Note: the PDK is modified. The flow below ran on ASAP7 with modified .lib files, in which the cells' delays, pin capacitances and power were randomly rescaled. The results are therefore not those of the original ASAP7. The other PDK files (.lef, .gds, wire RC) are unchanged.

**src/rtl/stopwatch_key_ctrl.sv**
```systemverilog
// stopwatch_key_ctrl: edge-detects the debounced start/clear keys, classifies clear as short or long,
// and runs the IDLE/RUNNING/PAUSED stopwatch FSM that drives the counter and display controls.
module stopwatch_key_ctrl #(
    parameter int LONG_PRESS_CYCLES = 100_000_000,
    parameter int KEY_ACTIVE_LOW    = 1
) (
    input  logic       clk,
    input  logic       key_reset,
    input  logic       key_start_i,
    input  logic       key_clear_i,
    output logic       count_en_o,
    output logic       count_clr_o,
    output logic       disp_freeze_o,
    output logic [1:0] run_state_o
);
    localparam int CW = $clog2(LONG_PRESS_CYCLES) + 1;
    localparam logic PRESSED = (KEY_ACTIVE_LOW != 0) ? 1'b0 : 1'b1;
    localparam logic [CW-1:0] LONG_AT = CW'(LONG_PRESS_CYCLES - 1);
    typedef enum logic [1:0] {IDLE = 2'b00, RUNNING = 2'b01, PAUSED = 2'b10} state_t;
    state_t state_q;
    logic start_q, start_prev_q, clear_q, clear_prev_q;
    logic [CW-1:0] hold_q, hold_d;
    logic long_done_q, long_done_d, armed_q, armed_d;
    logic count_en_q, count_clr_q, disp_freeze_q;
    logic start_press, clear_press, clear_held, clear_release, long_ev, short_ev;
    // armed_q marks a clear press seen since reset, so a key held through reset never fires an event
    always_comb begin
        start_press   = start_q == PRESSED && start_prev_q != PRESSED;
        clear_held    = clear_q == PRESSED;
        clear_press   = clear_held && clear_prev_q != PRESSED;
        clear_release = !clear_held && clear_prev_q == PRESSED;
        long_ev       = armed_q && clear_held && !long_done_q && hold_q == LONG_AT;
        short_ev      = armed_q && clear_release && !long_done_q;
        hold_d        = clear_press ? '0 : (clear_held && hold_q != '1) ? hold_q + 1'b1 : hold_q;
        long_done_d   = clear_release ? 1'b0 : (long_done_q | long_ev);
        armed_d       = clear_press | (armed_q & !clear_release);
    end
    always_ff @(posedge clk or negedge key_reset) begin
        if (!key_reset) begin
            start_q      <= PRESSED;
            start_prev_q <= PRESSED;
            clear_q      <= PRESSED;
            clear_prev_q <= PRESSED;
            hold_q       <= '0;
            long_done_q  <= 1'b0;
            armed_q      <= 1'b0;
        end else begin
            start_q      <= key_start_i;
            start_prev_q <= start_q;
            clear_q      <= key_clear_i;
            clear_prev_q <= clear_q;
            hold_q       <= hold_d;
            long_done_q  <= long_done_d;
            armed_q      <= armed_d;
        end
    end
    // clear events take priority over a start press in the same cycle
    always_ff @(posedge clk or negedge key_reset) begin
        if (!key_reset) begin
            state_q       <= IDLE;
            count_en_q    <= 1'b0;
            count_clr_q   <= 1'b0;
            disp_freeze_q <= 1'b0;
        end else begin
            count_clr_q <= 1'b0;
            if (long_ev || (short_ev && state_q != RUNNING)) begin
                state_q       <= IDLE;
                count_en_q    <= 1'b0;
                count_clr_q   <= 1'b1;
                disp_freeze_q <= 1'b0;
            end else if (short_ev) begin
                disp_freeze_q <= !disp_freeze_q;
            end else if (start_press) begin
                state_q    <= (state_q == RUNNING) ? PAUSED : RUNNING;
                count_en_q <= state_q != RUNNING;
            end
        end
    end
    assign count_en_o    = count_en_q;
    assign count_clr_o   = count_clr_q;
    assign disp_freeze_o = disp_freeze_q;
    assign run_state_o   = state_q;
endmodule

```
**config.mk**
```make
export PLATFORM = asap7
export DESIGN_NAME = stopwatch_key_ctrl
export DESIGN_NICKNAME = d
export VERILOG_FILES = /design/src/rtl/stopwatch_key_ctrl.sv
export SDC_FILE = /design/constraint.sdc
export NUM_CORES = 1
export LEC_CHECK = 0
export ABC_AREA = 1
export BC_NLDM_LIB_FILES = /design/modified/asap7sc7p5t_AO_RVT_FF_nldm_211120.lib /design/modified/asap7sc7p5t_INVBUF_RVT_FF_nldm_220122.lib /design/modified/asap7sc7p5t_OA_RVT_FF_nldm_211120.lib /design/modified/asap7sc7p5t_SIMPLE_RVT_FF_nldm_211120.lib /design/modified/asap7sc7p5t_SEQ_RVT_FF_nldm_220123.lib
export CAP_MARGIN = 15
export CORE_AREA = 1.5 1.5 10.6 10.8
export CORNER = BC
export DETAILED_ROUTE_END_ITERATION = 12
export DIE_AREA = 0 0 12.1 12.3
export DONT_BUFFER_PORTS = 1
export PLACE_DENSITY_LB_ADDON = 0.15
export SLEW_MARGIN = 20
export SYNTH_ARGS = -nofsm -noshare
export SYNTH_HDL_FRONTEND = slang
export SYNTH_SLANG_ARGS = --single-unit
```
**constraint.sdc**
```tcl
# times in ps, capacitances in fF
create_clock -name clk -period 349 [get_ports clk]
set_clock_uncertainty 20 [all_clocks]
set_input_delay 69.8 -clock clk [delete_from_list [all_inputs] [get_ports clk]]
set_output_delay 69.8 -clock clk [all_outputs]
set_load 5 [all_outputs]
```
**asap7_excerpts/config.mk**
```make
# Excerpt of asap7/config.mk
# The design's config.mk overrides what is set with ?=.
export DONT_USE_CELLS          = *x1p*_ASAP7* *xp*_ASAP7*
export DONT_USE_CELLS          += SDF* ICG*
export MIN_ROUTING_LAYER       ?= M2
export MIN_CLK_ROUTING_LAYER   ?= M4
export MAX_ROUTING_LAYER       ?= M7
```
**asap7_excerpts/tech.lef**
```lef
# Excerpt of asap7/lef/asap7_tech_1x_201209.lef
LAYER M2
  TYPE ROUTING ;
  DIRECTION HORIZONTAL ;
  WIDTH 0.018 ;
  PITCH 0.045 0.036 ;
END M2
LAYER M3
  TYPE ROUTING ;
  DIRECTION VERTICAL ;
  PITCH 0.036 ;
  WIDTH 0.018 ;
END M3
LAYER M4
  TYPE ROUTING ;
  DIRECTION HORIZONTAL ;
  PITCH 0.048 ;
  WIDTH 0.024 ;
END M4
LAYER M5
  TYPE ROUTING ;
  DIRECTION VERTICAL ;
  PITCH 0.048 ;
  WIDTH 0.024 ;
END M5
LAYER M6
  TYPE ROUTING ;
  DIRECTION HORIZONTAL ;
  PITCH 0.064 ;
  WIDTH 0.032 ;
END M6
LAYER M7
  TYPE ROUTING ;
  DIRECTION VERTICAL ;
  PITCH 0.064 ;
  WIDTH 0.032 ;
  TYPE ROUTING ;
  DIRECTION VERTICAL ;
END M7
# Excerpt of asap7/lef/asap7sc7p5t_28_R_1x_220121a.lef
SITE asap7sc7p5t
  CLASS CORE ;
  SIZE 0.054 BY 0.270 ;
END asap7sc7p5t
```
**asap7_excerpts/setRC.tcl**
```tcl
# Excerpt of asap7/setRC.tcl
# kohm/um and fF/um, for estimates until the routed wires are extracted.
set_layer_rc -layer M2 -resistance 4.62311E-02 -capacitance 1.84542E-01
set_layer_rc -layer M3 -resistance 3.63251E-02 -capacitance 1.53955E-01
set_layer_rc -layer M4 -resistance 2.03083E-02 -capacitance 1.89434E-01
set_layer_rc -layer M5 -resistance 1.93005E-02 -capacitance 1.71593E-01
set_layer_rc -layer M6 -resistance 1.18619E-02 -capacitance 1.76146E-01
set_layer_rc -layer M7 -resistance 1.25311E-02 -capacitance 1.47030E-01
set_wire_rc -signal -resistance 3.23151E-02 -capacitance 1.73323E-01
set_wire_rc -clock -resistance 5.13971E-02 -capacitance 1.44549E-01
```
**asap7_excerpts/modified/cells.lib**
```liberty
/* modified .lib: these are not the original PDK's values */
/* An excerpt, not the whole library; the values are the modified ones that the flow read. It holds,
   for a selection of cell families, the type with the most instances after synthesis of the first
   run. It also covers part of the worst setup path after layout of the first run. Some of that
   path's arcs have their delay table, with only the index points near the path's slews and loads.
   Of an arc's conditions, only those that set its delay on the path are kept. The other tables are
   samples, cut to their first index points. Units and nominal conditions, the same in each file,
   are given once. Other cells, attributes and tables are omitted. */
/* /design/modified/asap7sc7p5t_AO_RVT_FF_nldm_211120.lib (modified) */
library (asap7sc7p5t_AO_RVT_FF_nldm_211120) {
  delay_model : table_lookup;
  capacitive_load_unit (1,ff);
  leakage_power_unit : "1pW";
  time_unit : "1ps";
  voltage_unit : "1V";
  nom_voltage : 0.77;
  lu_table_template (delay_template_7x7_x1) {
    variable_1 : input_net_transition;
    variable_2 : total_output_net_capacitance;
  }
  cell (AO21x1_ASAP7_75t_R) {
    area : 0.08748;
    leakage_power () {
      value : 131.224;
    }
    pin (Y) {
      direction : output;
      function : "(A1 * A2) + (B)";
      max_capacitance : 46.08;
      timing () {
        related_pin : "A1";
        timing_sense : positive_unate;
        timing_type : combinational;
        cell_rise (delay_template_7x7_x1) {
          index_1 ("5, 10");
          index_2 ("0.72, 1.44");
          values ( \
            "18.2121, 21.5719", \
            "19.5089, 22.8741" \
          );
        }
      }
    }
    pin (A1) {
      direction : input;
      capacitance : 0.551807;
      rise_capacitance : 0.551807;
      fall_capacitance : 0.544321;
    }
    pin (A2) {
      direction : input;
      capacitance : 0.564414;
      rise_capacitance : 0.564414;
      fall_capacitance : 0.564261;
    }
    pin (B) {
      direction : input;
      capacitance : 0.564672;
      rise_capacitance : 0.557868;
      fall_capacitance : 0.564672;
    }
  }
}
/* /design/modified/asap7sc7p5t_INVBUF_RVT_FF_nldm_220122.lib (modified) */
library (asap7sc7p5t_INVBUF_RVT_FF_nldm_211120) {
  lu_table_template (delay_template_7x7_x1) {
    variable_1 : input_net_transition;
    variable_2 : total_output_net_capacitance;
  }
  cell (BUFx6f_ASAP7_75t_R) {
    area : 0.1458;
    leakage_power () {
      value : 409.66;
    }
    pin (Y) {
      direction : output;
      function : "A";
      max_capacitance : 184.32;
      timing () {
        related_pin : "A";
        timing_sense : positive_unate;
        timing_type : combinational;
        cell_fall (delay_template_7x7_x1) {
          index_1 ("20, 40, 80");
          index_2 ("23.04, 46.08");
          values ( \
            "40.0053, 54.464", \
            "47.3928, 61.902", \
            "57.8925, 72.4551" \
          );
        }
      }
    }
    pin (A) {
      direction : input;
      capacitance : 0.959875;
      rise_capacitance : 0.959875;
      fall_capacitance : 0.957326;
    }
  }
  cell (INVx1_ASAP7_75t_R) {
    area : 0.04374;
    leakage_power () {
      value : 43.7057;
    }
    pin (Y) {
      direction : output;
      function : "!A";
      max_capacitance : 46.08;
      timing () {
        related_pin : "A";
        timing_sense : negative_unate;
        timing_type : combinational;
        cell_rise (delay_template_7x7_x1) {
          index_1 ("5, 10");
          index_2 ("0.72, 1.44");
          values ( \
            "5.09658, 7.03448", \
            "6.54694, 8.68469" \
          );
        }
      }
    }
    pin (A) {
      direction : input;
      capacitance : 0.622182;
      rise_capacitance : 0.622147;
      fall_capacitance : 0.622182;
    }
  }
}
/* /design/modified/asap7sc7p5t_OA_RVT_FF_nldm_211120.lib (modified) */
library (asap7sc7p5t_OA_RVT_FF_nldm_211120) {
  lu_table_template (delay_template_7x7_x1) {
    variable_1 : input_net_transition;
    variable_2 : total_output_net_capacitance;
  }
  cell (OAI21x1_ASAP7_75t_R) {
    area : 0.11664;
    leakage_power () {
      value : 117.215;
    }
    pin (Y) {
      direction : output;
      function : "(!A1 * !A2) + (!B)";
      max_capacitance : 46.08;
      timing () {
        related_pin : "B";
        timing_sense : negative_unate;
        timing_type : combinational;
        when : "(!A1 * A2)";
        cell_fall (delay_template_7x7_x1) {
          index_1 ("10, 20, 40");
          index_2 ("0.72, 1.44");
          values ( \
            "11.2091, 13.4888", \
            "13.9247, 16.904", \
            "17.4315, 21.3211" \
          );
        }
      }
    }
    pin (A1) {
      direction : input;
      capacitance : 0.855055;
      rise_capacitance : 0.855055;
      fall_capacitance : 0.845195;
    }
    pin (A2) {
      direction : input;
      capacitance : 0.744455;
      rise_capacitance : 0.743551;
      fall_capacitance : 0.744455;
    }
    pin (B) {
      direction : input;
      capacitance : 0.951434;
      rise_capacitance : 0.951006;
      fall_capacitance : 0.951434;
    }
  }
}
/* /design/modified/asap7sc7p5t_SIMPLE_RVT_FF_nldm_211120.lib (modified) */
library (asap7sc7p5t_SIMPLE_RVT_FF_nldm_250407) {
  lu_table_template (delay_template_7x7) {
    variable_1 : input_net_transition;
    variable_2 : total_output_net_capacitance;
  }
  power_lut_template (power_template_7x7) {
    variable_1 : input_transition_time;
    variable_2 : total_output_net_capacitance;
  }
  cell (AND2x2_ASAP7_75t_R) {
    area : 0.08748;
    cell_leakage_power : 121.548;
    leakage_power () {
      value : 121.548;
    }
    pin (Y) {
      direction : output;
      function : "(A * B)";
      max_capacitance : 92.16;
      timing () {
        related_pin : "A";
        timing_sense : positive_unate;
        timing_type : combinational;
        cell_rise (delay_template_7x7) {
          index_1 ("5, 10");
          index_2 ("1.44, 2.88, 5.76");
          values ( \
            "22.1363, 25.9267, 32.4652", \
            "23.6138, 27.4006, 33.9305" \
          );
        }
      }
    }
    pin (A) {
      direction : input;
      capacitance : 0.378903;
      rise_capacitance : 0.378903;
      fall_capacitance : 0.371338;
    }
    pin (B) {
      direction : input;
      capacitance : 0.386597;
      rise_capacitance : 0.386013;
      fall_capacitance : 0.386597;
    }
  }
  cell (NAND2x1_ASAP7_75t_R) {
    area : 0.08748;
    cell_leakage_power : 92.739;
    leakage_power () {
      value : 92.739;
    }
    pin (Y) {
      direction : output;
      function : "(!A) + (!B)";
      max_capacitance : 46.08;
      internal_power () {
        related_pin : "B";
        rise_power (power_template_7x7) {
          index_1 ("5, 10");
          index_2 ("0.72, 1.44");
          values ( \
            "0.256402, 0.28033", \
            "0.233854, 0.254614" \
          );
        }
      }
    }
    pin (A) {
      direction : input;
      capacitance : 1.03582;
      rise_capacitance : 1.03582;
      fall_capacitance : 1.0035;
    }
    pin (B) {
      direction : input;
      capacitance : 1.03733;
      rise_capacitance : 1.03578;
      fall_capacitance : 1.03733;
    }
  }
  cell (NAND3x2_ASAP7_75t_R) {
    area : 0.2916;
    pin (Y) {
      direction : output;
      function : "(!A) + (!B) + (!C)";
      max_capacitance : 92.16;
      timing () {
        related_pin : "A";
        timing_sense : negative_unate;
        timing_type : combinational;
        cell_rise (delay_template_7x7) {
          index_1 ("20, 40, 80, 160");
          index_2 ("1.44, 2.88, 5.76");
          values ( \
            "13.2152, 16.3156, 21.345", \
            "17.3877, 21.3786, 27.9298", \
            "23.7382, 28.8898, 37.4814", \
            "33.8481, 40.5538, 51.7265" \
          );
        }
      }
    }
    pin (A) {
      direction : input;
      capacitance : 2.77546;
      rise_capacitance : 2.76572;
      fall_capacitance : 2.77546;
    }
    pin (B) {
      direction : input;
      capacitance : 2.7081;
      rise_capacitance : 2.7081;
      fall_capacitance : 2.62192;
    }
    pin (C) {
      direction : input;
      capacitance : 2.51261;
      rise_capacitance : 2.51261;
      fall_capacitance : 2.41923;
    }
  }
  cell (NOR2x1_ASAP7_75t_R) {
    area : 0.08748;
    cell_leakage_power : 48.6253;
    leakage_power () {
      value : 48.6253;
    }
    pin (Y) {
      direction : output;
      function : "(!A * !B)";
      max_capacitance : 46.08;
    }
    pin (A) {
      direction : input;
      capacitance : 0.81708;
      rise_capacitance : 0.789563;
      fall_capacitance : 0.81708;
    }
    pin (B) {
      direction : input;
      capacitance : 0.828143;
      rise_capacitance : 0.828143;
      fall_capacitance : 0.826673;
    }
  }
  cell (NOR3x2_ASAP7_75t_R) {
    area : 0.2916;
    pin (Y) {
      direction : output;
      function : "(!A * !B * !C)";
      max_capacitance : 92.16;
      timing () {
        related_pin : "B";
        timing_sense : negative_unate;
        timing_type : combinational;
        cell_fall (delay_template_7x7) {
          index_1 ("20, 40");
          index_2 ("5.76, 11.52, 23.04");
          values ( \
            "30.3449, 41.792, 64.1834", \
            "38.9621, 52.0465, 74.6879" \
          );
        }
      }
    }
    pin (A) {
      direction : input;
      capacitance : 2.17535;
      rise_capacitance : 2.17535;
      fall_capacitance : 2.16746;
    }
    pin (B) {
      direction : input;
      capacitance : 2.12658;
      rise_capacitance : 2.05222;
      fall_capacitance : 2.12658;
    }
    pin (C) {
      direction : input;
      capacitance : 1.97391;
      rise_capacitance : 1.89369;
      fall_capacitance : 1.97391;
    }
  }
  cell (OR4x1_ASAP7_75t_R) {
    area : 0.10206;
    cell_leakage_power : 140.678;
    leakage_power () {
      value : 140.678;
    }
    pin (Y) {
      direction : output;
      function : "(A) + (B) + (C) + (D)";
      max_capacitance : 46.08;
      timing () {
        related_pin : "A";
        timing_sense : positive_unate;
        timing_type : combinational;
        cell_rise (delay_template_7x7) {
          index_1 ("5, 10, 20");
          index_2 ("0.72, 1.44, 2.88");
          values ( \
            "12.2843, 14.8207, 19.5775", \
            "14.0395, 16.5789, 21.3496", \
            "16.459, 19.0491, 23.8604" \
          );
        }
      }
    }
    pin (A) {
      direction : input;
      capacitance : 0.571529;
      rise_capacitance : 0.571529;
      fall_capacitance : 0.570181;
    }
    pin (B) {
      direction : input;
      capacitance : 0.533871;
      rise_capacitance : 0.523865;
      fall_capacitance : 0.533871;
    }
    pin (C) {
      direction : input;
      capacitance : 0.532731;
      rise_capacitance : 0.521709;
      fall_capacitance : 0.532731;
    }
    pin (D) {
      direction : input;
      capacitance : 0.548485;
      rise_capacitance : 0.536503;
      fall_capacitance : 0.548485;
    }
  }
  cell (TIEHIx1_ASAP7_75t_R) {
    area : 0.04374;
    cell_leakage_power : 1.31457;
    leakage_power () {
      value : 1.31457;
    }
    pin (H) {
      direction : output;
      function : "1";
    }
  }
  cell (XOR2x2_ASAP7_75t_R) {
    area : 0.16038;
    cell_leakage_power : 160.874;
    leakage_power () {
      value : 160.874;
    }
    pin (Y) {
      direction : output;
      function : "(A * !B) + (!A * B)";
      max_capacitance : 92.16;
      timing () {
        related_pin : "A";
        timing_sense : non_unate;
        timing_type : combinational;
        cell_rise (delay_template_7x7) {
          index_1 ("5, 10");
          index_2 ("1.44, 2.88");
          values ( \
            "21.1238, 23.4879", \
            "22.4656, 24.8335" \
          );
        }
      }
      internal_power () {
        related_pin : "B";
        rise_power (power_template_7x7) {
          index_1 ("5, 10");
          index_2 ("1.44, 2.88");
          values ( \
            "1.36521, 1.37947", \
            "1.35228, 1.36942" \
          );
        }
      }
    }
    pin (A) {
      direction : input;
      capacitance : 0.736911;
      rise_capacitance : 0.679852;
      fall_capacitance : 0.736911;
    }
    pin (B) {
      direction : input;
      capacitance : 0.800488;
      rise_capacitance : 0.800488;
      fall_capacitance : 0.795648;
    }
  }
}
/* /design/modified/asap7sc7p5t_SEQ_RVT_FF_nldm_220123.lib (modified) */
library (asap7sc7p5t_SEQ_RVT_FF_nldm_220123) {
  lu_table_template (delay_template_7x7) {
    variable_1 : input_net_transition;
    variable_2 : total_output_net_capacitance;
  }
  power_lut_template (passive_power_template_7x1) {
    variable_1 : input_transition_time;
  }
  cell (DFFASRHQNx1_ASAP7_75t_R) {
    area : 0.37908;
    leakage_power () {
      value : 226.898;
    }
    pin (QN) {
      direction : output;
      function : "IQN";
      max_capacitance : 46.08;
      timing () {
        related_pin : "CLK";
        timing_sense : non_unate;
        timing_type : rising_edge;
        cell_rise (delay_template_7x7) {
          index_1 ("10, 20, 40, 80");
          index_2 ("1.44, 2.88, 5.76");
          values ( \
            "43.261, 49.2684, 59.2347", \
            "46.0505, 52.0573, 62.0267", \
            "50.095, 56.1035, 66.0721", \
            "55.3996, 61.4044, 71.3669" \
          );
        }
      }
    }
    pin (CLK) {
      direction : input;
      capacitance : 0.367301;
      rise_capacitance : 0.367301;
      fall_capacitance : 0.367159;
      internal_power () {
        when : "(!D * !RESETN * !SETN * !QN)";
        rise_power (passive_power_template_7x1) {
          index_1 ("5, 10, 20");
          values ( \
            "0.250875, 0.247245, 0.243729" \
          );
        }
      }
    }
    pin (D) {
      direction : input;
      capacitance : 0.455103;
      rise_capacitance : 0.455103;
      fall_capacitance : 0.452973;
    }
    pin (RESETN) {
      direction : input;
      capacitance : 0.586124;
      rise_capacitance : 0.586124;
      fall_capacitance : 0.584221;
    }
    pin (SETN) {
      direction : input;
      capacitance : 0.850056;
      rise_capacitance : 0.84834;
      fall_capacitance : 0.850056;
    }
    ff (IQN,IQNN) {
      clear : "!SETN";
      clocked_on : "CLK";
      next_state : "!D";
      preset : "!RESETN";
    }
  }
}
```
# results with the modified .lib
## Use of the excerpt's cells after synthesis of the first run

Instances and area:

| library cell | count | total area (um^2) |
|---|---|---|
| NAND2x1 | 74 | 6.474 |
| INVx1 | 45 | 1.968 |
| DFFASRHQNx1 | 38 | 14.405 |
| NOR2x1 | 37 | 3.237 |
| OAI21x1 | 28 | 3.266 |
| XOR2x2 | 22 | 3.528 |
| AO21x1 | 7 | 0.612 |
| BUFx6f | 5 | 0.729 |
| OR4x1 | 4 | 0.408 |
| NAND3x2 | 1 | 0.292 |
| NOR3x2 | 1 | 0.292 |
| AND2x2 | 1 | 0.087 |
| TIEHIx1 | 1 | 0.044 |
| other types (12) | 50 | 7.377 |
| total | 314 | 42.719 |

## Cell delays on the worst setup path of the routed design of the first run

With extracted wires. A load is pins plus wire; the timer also models wire resistance, so a delay can differ from the table's value at that load.

- Path type: reg-to-reg
- Launch clock arrival: 58.2 ps

Arcs:

| library cell | arc | edge in and out | wire delay to the input (ps) | input slew (ps) | load (fF) | cell delay (ps) |
|---|---|---|---|---|---|---|
| DFFASRHQNx1 | CLK -> QN | rise -> rise | 0.0 | 36.5 | 2.42 | 53.4 |
| NOR2x1 | A -> Y | rise -> fall | 0.2 | 25.6 | 3.46 | 32.1 |
| NAND2x2 | A -> Y | fall -> rise | 0.5 | 40.7 | 4.21 | 25.3 |
| NOR3x2 | B -> Y | rise -> fall | 0.3 | 28.7 | 7.01 | 36.5 |
| NAND3x2 | A -> Y | fall -> rise | 0.6 | 45.2 | 1.52 | 18.4 |
| OAI21x1 | A2 -> Y | rise -> fall | 0.1 | 22.2 | 5.09 | 26.2 |
| BUFx6f | A -> Y | fall -> fall | 0.3 | 51.6 | 34.66 | 52.2 |
| NAND2x1 | B -> Y | fall -> rise | 12.4 | 69.3 | 1.10 | 22.2 |
| OAI21x1 | B -> Y | rise -> fall | 0.1 | 24.6 | 0.52 | 13.8 |

- Arrival: 353.0 ps
- Required time: 383.4 ps
- Path slack: 30.4 ps

# results with the modified .lib
==> metrics, run 1 <==
CTS buffer count=5; Final GP Congestion=0.5773; synthesized netlist cell count=about 310; Yosys cell types=25; Seq pwr share=between 30% and 40%; first-pass GRT wire length=1.112 mm; htree depth=2; flops & latches, synth=38; synth top area cells=DFFASRHQNx1 34%, NAND2x1 15%, XOR2x2 8.3%, OAI21x1 7.6%, NOR2x1 7.6%; worst-path maximum fanout=25; core area=about 83 sq um; Synth async-reset ratio=100.0%; unrepaired setup endpoints after global routing=no; post-synth top area share=33.72%; WP data arrival=353 ps; num rows=34; detailed-route DRC error count=0; Final Max Slew Viols=0; GR Overflow Total=0; Final Util=55.83%; Hold Path Class=in2reg; relative slew slack=52.61%; Net Sw Frac=41.30%; final instance area=46.50 sq um; hpwl dp=496.5 microns; top achievable clock speed=roughly 3100 MHz; Area Growth Syn to Fin=8.841%; Die Area=148.8 sq um; share of the yosys chip area belonging to registers=33.72%; routed len/inst=1.526 microns; leakage power=28.78 nW; Max VDD drop=1.414 mV; Gate power share=26.8%; Initial DRC Count=52; endpoints failing setup=0; hold slack=roughly 9.0 ps; hold_buf cts=5; vias=2482; vias per cell=5.826; Worst-Skew Late Latency=roughly 60 ps; status=finished, final reports clean; gr usage total=5.663%; Syn Area/Cell=0.1360 sq um; Syn. warnings=1; Resized Gates After CTS=0; Clk pwr share=35.8%; area of the mapped netlist=42.72 sq um; input/output buffers=0; nets@finish=361; fin crit period=around 320 ps; final WL=around 650 microns; sw power=106.5 uW; Final Hold Viols=0; Antenna Cells=0; largest area contributor in the netlist=DFFASRHQNx1; clock root buffer=BUFx2; Clock Sink Count=38; DRT Pass-1 Iters=4; largest net degree at the start of global routing=39; dominant cell by count in the synthesized netlist=NAND2x1; share of cells above drive strength 1=17.04%; placed instance area=roughly 45 sq um; CTS clk-pin slew, worst paths=38 ps; Post-synth top cells=74 x NAND2x1, 45 x INVx1, 38 x DFFASRHQNx1; Tcrit/Tclk final=91.28%; Die Wd=12.10 microns; crit path launch type=register; # IOs=9; Setup Buffers After CTS=0; Post-synth top flop=DFFASRHQNx1; number of global-route vias before repair=about 2400; Die Y=12.30 microns; Data required, critical path=about 380 ps; setup TNS=0 ps; TritonCTS clock tree=done; max-cap violations=0; clock tree buffer depth=2; P_int=between 150 and 200 uW; CP endpoint kind=register; Initial Util=51.30%; PD cells=5545 nW/um^2; Slew @ Worst Pin=151.7 ps; post-route ant nets=0; critical path type=reg2reg
==> path summary, 6_finish.rpt <==
path | slack (ps) | start | to | depth (start not counted)
setup / recovery | 30 | hold_q[5]$_DFFE_PN0P_ | hold_q[8]$_DFFE_PN0P_ | 8
hold / removal | 9 | key_start_i | start_q$_DFF_PN0_ | 2
setup reg to reg | 30 | hold_q[5]$_DFFE_PN0P_ | hold_q[8]$_DFFE_PN0P_ | 8
hold reg to reg | 14 | start_q$_DFF_PN0_ | start_prev_q$_DFF_PN0_ | 1
max in group asynchronous | 256 | key_reset | clear_prev_q$_DFF_PN0_ | 1
min in group asynchronous | 21 | key_reset | hold_q[14]$_DFFE_PN0P_ | 1
==> area by class of cell <==
cell class | instances | area, sq um
Fill cell | 449 | 36.79
Multi-Input combinational cell | 218 | 24.49
Sequential cell | 38 | 14.41
Inverter | 46 | 2.027
Tap cell | 68 | 1.983
Tie cell | 38 | 1.662
Clock buffer | 7 | 1.006
Timing Repair Buffer | 10 | 0.8602
Clock inverter | 1 | 0.05832
==> worst max-delay path, cell delays in order, from the launching register on <==
cell         delay [ps]
DFFASRHQNx1          53
NOR2x1               32
NAND2x2              25
NOR3x2               37
NAND3x2              18
OAI21x1              26
BUFx6f               52
NAND2x1              22
OAI21x1              14
==> cells by family (layout without fill, tap and decap cells) <==
group / Yosys count / after routing / synth area share [%]
XOR/XNOR: 22 / 22 / 8.259
other: 1 / 38 / 0.1024
AO/OA/AOI/OAI: 37 / 37 / 9.625
AND/OR/NAND/NOR: 159 / 159 / 39.45
flip-flops: 38 / 38 / 33.72
buffers and inverters: 57 / 64 / 8.840
==> routing by layer <==
metal	part of all wire [%]	routed length [microns]	global-route usage [%]	vias up
M1	-	-	-	1003
M7	0	0	0	-
M2	42	271	13.05	1401
M5	1.8	12	1.274	0
M4	5.2	34	1.429	17
M6	0	0	0	0
M3	51	332	11.64	61
==> power by group through the flow <==
stage	clock network [mW]	logic, mW	registers (mW)
global route	0.0999	0.0735	0.0977
detailed placement	0	0.0662	0.0992
finish	0.0922	0.0690	0.0966
floorplan	0	0.0656	0.0977
global placement	0	0.0659	0.0991
CTS	0.0938	0.0697	0.0967
==> stage by stage <==
step / power, mW / instances / worst slack [ps]
floorplan: 0.1633 / 351 / 75.51
finish: 0.2578 / 426 / 30.44
detailed placement: 0.1655 / 413 / 39.77
CTS: 0.2603 / 426 / 35.94
global route: 0.2711 / 426 / 17.65
global placement: 0.1649 / 413 / 42.63
==> layout by cell type (no fill, tap or decap) <==
cell	instances
OR5x1	1
NAND2x2	13
DFFASRHQNx1	38
OAI21x1	28
XOR2x2	22
NOR3x1	2
NOR2x1	37
TIEHIx1	38
BUFx16f	2
INVx1	45
NAND3x2	1
BUFx3	4
BUFx2	10
BUFx6f	1
NOR2x2	4
AO21x1	7
AND2x2	1
AND3x1	1
INVx2	2
NAND2x1	74
NOR3x2	1
OR4x1	4
NAND3x1	18
AOI21x1	2
OR3x1	2
==> sequential cells by signal (all words and copies together), names as in the netlist <==
register and cells:
long_done_q 1, start_q 1, count_clr_o 1, run_state_o 2, disp_freeze_o 1, clear_q 1
hold_q 28, armed_q 1, clear_prev_q 1, start_prev_q 1
Note: power is estimated with default switching activity, not from simulation.
==> run 2, diff against run 1 <==
Settings changed: GPL_TIMING_DRIVEN set to 0.
# results with the modified .lib
==> metrics, run 2 (synthesized netlist as in run 1, its figures left out) <==
share of cells above drive strength 1=18.41% (was 17.04%); HP Start=key_start_i (unchanged); detailed-route DRC error count=0 (unchanged); hold endpoint=start_q$_DFF_PN0_ (unchanged); total chip power=235.5 uW (was 257.8 uW); routed len/inst=1.630 microns (was 1.526 microns); vias=2524 (was 2482); CP endpoint kind=register (unchanged); Final Hold Viols=0 (unchanged); setup TNS=0 ps (unchanged); Final Util=56.74% (was 55.83%); Final Max Slew Viols=0 (unchanged); Buffers & Inverters on Critical Path=2 (was 1); # IOs=9 (unchanged); input/output buffers=0 (unchanged); reg-to-reg startpoint=hold_q[0]$_DFFE_PN0P_ (was hold_q[5]$_DFFE_PN0P_); Worst R2R End=hold_q[24]$_DFFE_PN0P_ (was hold_q[8]$_DFFE_PN0P_); relative slew slack=52.50% (was 52.61%); num rows=34 (unchanged); Die Wd=12.10 microns (unchanged); Area Growth Syn to Fin=10.62% (was 8.841%); Die Y=12.30 microns (unchanged); most frequent cells in the layout=74 x NAND2x1, 45 x INVx1, 38 x DFFASRHQNx1, 38 x TIEHIx1, 37 x NOR2x1 (unchanged); DRT Pass-1 Iters=3 (was 4); worst-path maximum fanout=10 (was 25); critical path type=reg2reg (unchanged); stages on the worst setup path=8 (unchanged); CP startpoint=hold_q[0]$_DFFE_PN0P_ (was hold_q[5]$_DFFE_PN0P_); post-route ant nets=0 (unchanged); Clock Sink Count=38 (unchanged); core area=83.28 sq um (unchanged); commonest non-fill, non-tap cell in the layout=NAND2x1 (unchanged); PD cells=4984 nW/um^2 (was 5545 nW/um^2); Fillers=477 (was 449); clock root buffer=BUFx2 (unchanged); Worst-Skew Late Latency=60 ps (was 59 ps); crit-path max cell delay=60 ps (was 53 ps); final WL=704 microns (was 650 microns); Initial DRC Count=61 (was 52); crit path launch type=register (unchanged); TritonCTS clock tree=done (unchanged); max reg flops=28 (unchanged); htree depth=2 (unchanged); unrepaired setup endpoints after global routing=no (unchanged); Antenna Cells=0 (unchanged); Crit-path slowest cell=DFFASRHQNx1 (unchanged); critical-path cell list=NOR2x2, NAND2x2, NOR3x2, NAND3x2, OAI21x1, BUFx6f, BUFx6f, OAI21x1 (was NOR2x1, NAND2x2, NOR3x2, NAND3x2, OAI21x1, BUFx6f, NAND2x1, OAI21x1); top achievable clock speed=3307 MHz (was 3139 MHz); worst slack at placement=52.33 ps (was 39.77 ps); Slew @ Worst Pin=152.0 ps (was 151.7 ps); clock tree buffer depth=2 (unchanged); Max VDD drop=1.300 mV (was 1.414 mV); nets@finish=367 (was 361); Final GP Congestion=0.5652 (was 0.5773); Tcrit/Tclk final=86.65% (was 91.28%); flop2flop setup slack=47 ps (was 30 ps); CTS buffer count=5 (unchanged); endpoints failing setup=0 (unchanged); Resized Gates After CTS=0 (unchanged); fin crit period=302.4 ps (was 318.6 ps); first-pass GRT wire length=1.170 mm (was 1.112 mm); GR Overflow Total=0 (unchanged); Hold Path Class=in2reg (unchanged); largest reg by FF count=hold_q (unchanged); Initial Util=51.30% (unchanged); hold depth=2 (unchanged); status=finished, final reports clean (unchanged); largest net degree at the start of global routing=39 (unchanged); Data required, critical path=374 ps (was 383 ps); vias per cell=5.843 (was 5.826); Reg2Reg Depth=8 (unchanged); hpwl dp=525 microns (was 496.5 microns); leakage power=30.14 nW (was 28.78 nW); number of global-route vias before repair=2422 (was 2352); Die Area=148.8 sq um (unchanged); cell family with most CP delay=simple AND/OR/NAND/NOR gates (unchanged); post-route worst setup slack=46.61 ps (was 30.44 ps); max-cap violations=0 (unchanged); CTS clk-pin slew, worst paths=37 ps (was 38 ps); multi-input logic area=24.49 sq um (unchanged); FF/Latch Area=14.41 sq um (unchanged); WP data arrival=328 ps (was 353 ps); gr usage total=6.065% (was 5.663%)
run 2: cell types whose count changed in the layout (fill, tap and decap cells not counted), sizes merged:
cell	previous run	this run
INV	47	49
BUF	17	21
run 2: worst max-delay path by stage:
stage                        endpoint  slack, ps
2_1_floorplan  hold_q[16]$_DFFE_PN0P_         76
3_3_place_gp   hold_q[16]$_DFFE_PN0P_         54
3_5_place_dp   hold_q[11]$_DFFE_PN0P_         52
4_1_cts        hold_q[24]$_DFFE_PN0P_         46
5_1_grt        hold_q[22]$_DFFE_PN0P_         33
6_report       hold_q[24]$_DFFE_PN0P_         47
run 2: metrics by stage:
stage                     cells  hold slack, ps  cell area (sq um)
after floorplan             351           12.17              44.34
after detailed placement    419           14.71              46.32
after CTS                   432           7.601              47.25
after global routing        432           2.330              47.25
after global placement      419           13.43              46.32
final                       432           8.580              47.25
run 2: repair_timing:
action	CTS	global route
hold endpoints to repair	40	0
setup buffers	0	0
hold buffers	5	0
run 2: per-layer routing:
metal / routed length, microns / vias to the layer above / GRT usage [%]
M1: - / 1015 / -
M2: 290 / 1421 / 13.60
M3: 367 / 74 / 12.87
M4: 33 / 14 / 1.271
M5: 12 / 0 / 1.524
M6: 0 / 0 / 0
M7: 0 / - / 0
run 2: layout make-up:
cell class,instances,area share (%)
Buffer,11,3.703
Clock buffer,5,0.7714
Clock inverter,3,0.4320
Inverter,46,4.289
Multi-Input combinational cell,218,51.84
Sequential cell,38,30.48
Tap cell,68,4.196
Tie cell,38,3.517
Timing Repair Buffer,5,0.7714
run 2: power breakdown:
part	total [mW]	switching, mW	internal [mW]	leakage [nW]
registers	0.0962	0.00910	0.0871	4.69
clock network	0.0656	0.0503	0.0153	0.516
logic	0.0737	0.0490	0.0247	24.9
total	0.235	0.108	0.127	30.1
==> run 3, diff against run 2 <==
Settings changed: CAP_MARGIN 15 to unset, RECOVER_POWER set to 100.
# results with the modified .lib
==> metrics, run 3 (synthesized netlist as in run 1, its figures left out) <==
Final Max Slew Viols=0 (unchanged); Data required, critical path=374 ps (about the same); endpoints failing setup=0 (unchanged); post-route ant nets=0 (unchanged); input/output buffers=0 (unchanged); routed len/inst=1.637 microns (was 1.630 microns); post-route worst setup slack=32.84 ps (was 46.61 ps); most frequent cells in the layout=75 x NAND2x1, 45 x INVx1, 38 x NOR2x1, 38 x DFFASRHQNx1, 38 x TIEHIx1 (was 74 x NAND2x1, 45 x INVx1, 38 x DFFASRHQNx1, 38 x TIEHIx1, 37 x NOR2x1); Final GP Congestion=0.5652 (unchanged); htree depth=2 (unchanged); Final Hold Viols=0 (unchanged); clock tree buffer depth=2 (unchanged); leakage power=29.83 nW (was 30.14 nW); Worst-Skew Late Latency=60 ps (about the same); worst-path maximum fanout=10 (unchanged); Die Wd=12.10 microns (unchanged); crit path launch type=register (unchanged); Die Y=12.30 microns (unchanged); Initial DRC Count=61 (unchanged); FF/Latch Area=14.41 sq um (unchanged); flop2flop setup slack=33 ps (was 47 ps); PD cells=4987 nW/um^2 (was 4984 nW/um^2); critical path type=reg2reg (unchanged); max-cap violations=0 (unchanged); Area Growth Syn to Fin=10.14% (was 10.62%); max reg flops=28 (unchanged); total chip power=234.6 uW (was 235.5 uW); Setup Buffers After CTS=0 (unchanged); TritonCTS clock tree=done (unchanged); hold_buf cts=5 (unchanged); commonest non-fill, non-tap cell in the layout=NAND2x1 (unchanged); first-pass GRT wire length=1.170 mm (unchanged); relative slew slack=52.51% (was 52.50%); Die Area=148.8 sq um (unchanged); Tcrit/Tclk final=90.59% (was 86.65%); share of cells above drive strength 1=17.86% (was 18.41%); gr usage total=6.065% (unchanged); GR Overflow Total=0 (unchanged); setup TNS=0 ps (unchanged); Resized Gates After CTS=0 (unchanged); Final Util=56.50% (was 56.74%); WP data arrival=341 ps (was 328 ps); clock root buffer=BUFx2 (unchanged); CTS buffer count=5 (unchanged); placed instance area=46.32 sq um (unchanged); CTS clk-pin slew, worst paths=37 ps (about the same); detailed-route DRC error count=0 (unchanged); multi-input logic area=24.38 sq um (was 24.49 sq um); Max VDD drop=1.301 mV (was 1.300 mV); crit path to=hold_q[24]$_DFFE_PN0P_ (unchanged); DRT Pass-1 Iters=3 (unchanged); worst slack at placement=52.33 ps (unchanged); Reg2Reg Depth=8 (unchanged); number of global-route vias before repair=2422 (unchanged); top achievable clock speed=3163 MHz (was 3307 MHz); final instance area=47.05 sq um (was 47.25 sq um); vias=2525 (was 2524); fin crit period=316.2 ps (was 302.4 ps); largest reg by FF count=hold_q (unchanged); largest net degree at the start of global routing=39 (unchanged); reg-to-reg startpoint=hold_q[0]$_DFFE_PN0P_ (unchanged); Clock Sink Count=38 (unchanged); hpwl dp=525 microns (unchanged); Worst R2R End=hold_q[24]$_DFFE_PN0P_ (unchanged); vias per cell=5.845 (was 5.843); nets@finish=367 (unchanged); Fillers=481 (was 477); unrepaired setup endpoints after global routing=no (unchanged); Antenna Cells=0 (unchanged); # IOs=9 (unchanged); Hold Path Class=in2reg (unchanged); num rows=34 (unchanged); core area=83.28 sq um (unchanged); final WL=707 microns (was 704 microns); CP startpoint=hold_q[0]$_DFFE_PN0P_ (unchanged); Initial Util=51.30% (unchanged); CP endpoint kind=register (unchanged); Slew @ Worst Pin=152.0 ps (about the same); status=finished, final reports clean (unchanged)
## run 3: worst max-delay path: stages, from the launching register on
cell	delay, ps
DFFASRHQNx1	58
NOR2x1	38
NAND2x2	29
NOR3x2	38
NAND3x2	20
OAI21x1	14
BUFx6f	31
BUFx6f	31
OAI21x1	17
## run 3: metal layers
layer	up-vias	global-route usage [%]	routed length [microns]
M6	0	0	0
M1	1015	-	-
M5	0	1.524	12
M2	1422	13.60	291
M3	74	12.87	369
M4	14	1.271	33
M7	-	0	0
## run 3: worst min path at each step
stage	startpoint	to	slack, ps	depth (start not counted)
detailed placement	start_q$_DFF_PN0_	start_prev_q$_DFF_PN0_	15	1
global placement	start_q$_DFF_PN0_	start_prev_q$_DFF_PN0_	13	1
floorplan	start_q$_DFF_PN0_	start_prev_q$_DFF_PN0_	12	1
CTS	key_start_i	start_q$_DFF_PN0_	8	2
finish	key_start_i	start_q$_DFF_PN0_	9	2
global route	key_start_i	start_q$_DFF_PN0_	2	2
## run 3: cell type report
class | count | share of cell area [%]
tie | 38 | 3.533
tap | 68 | 4.214
clock inverter | 3 | 0.4338
sequential | 38 | 30.62
buffer | 11 | 3.533
inverter | 46 | 4.307
multi-input combinational | 218 | 51.81
clock buffer | 5 | 0.7747
timing repair buffer | 5 | 0.7747
## run 3: power breakdown
group / leakage, nW / total [mW] / internal [mW] / switching, mW
combinational: 24.6 / 0.0732 / 0.0243 / 0.0489
sequential: 4.69 / 0.0956 / 0.0871 / 0.00848
clock: 0.516 / 0.0658 / 0.0153 / 0.0505
total: 29.8 / 0.235 / 0.127 / 0.108
## run 3: stage by stage
stage / hold WS (ps) / cells
after floorplan: 12.17 / 351
after global placement: 13.43 / 419
after detailed placement: 14.71 / 419
after CTS: 7.601 / 432
after global routing: 2.330 / 432
final: 8.643 / 432
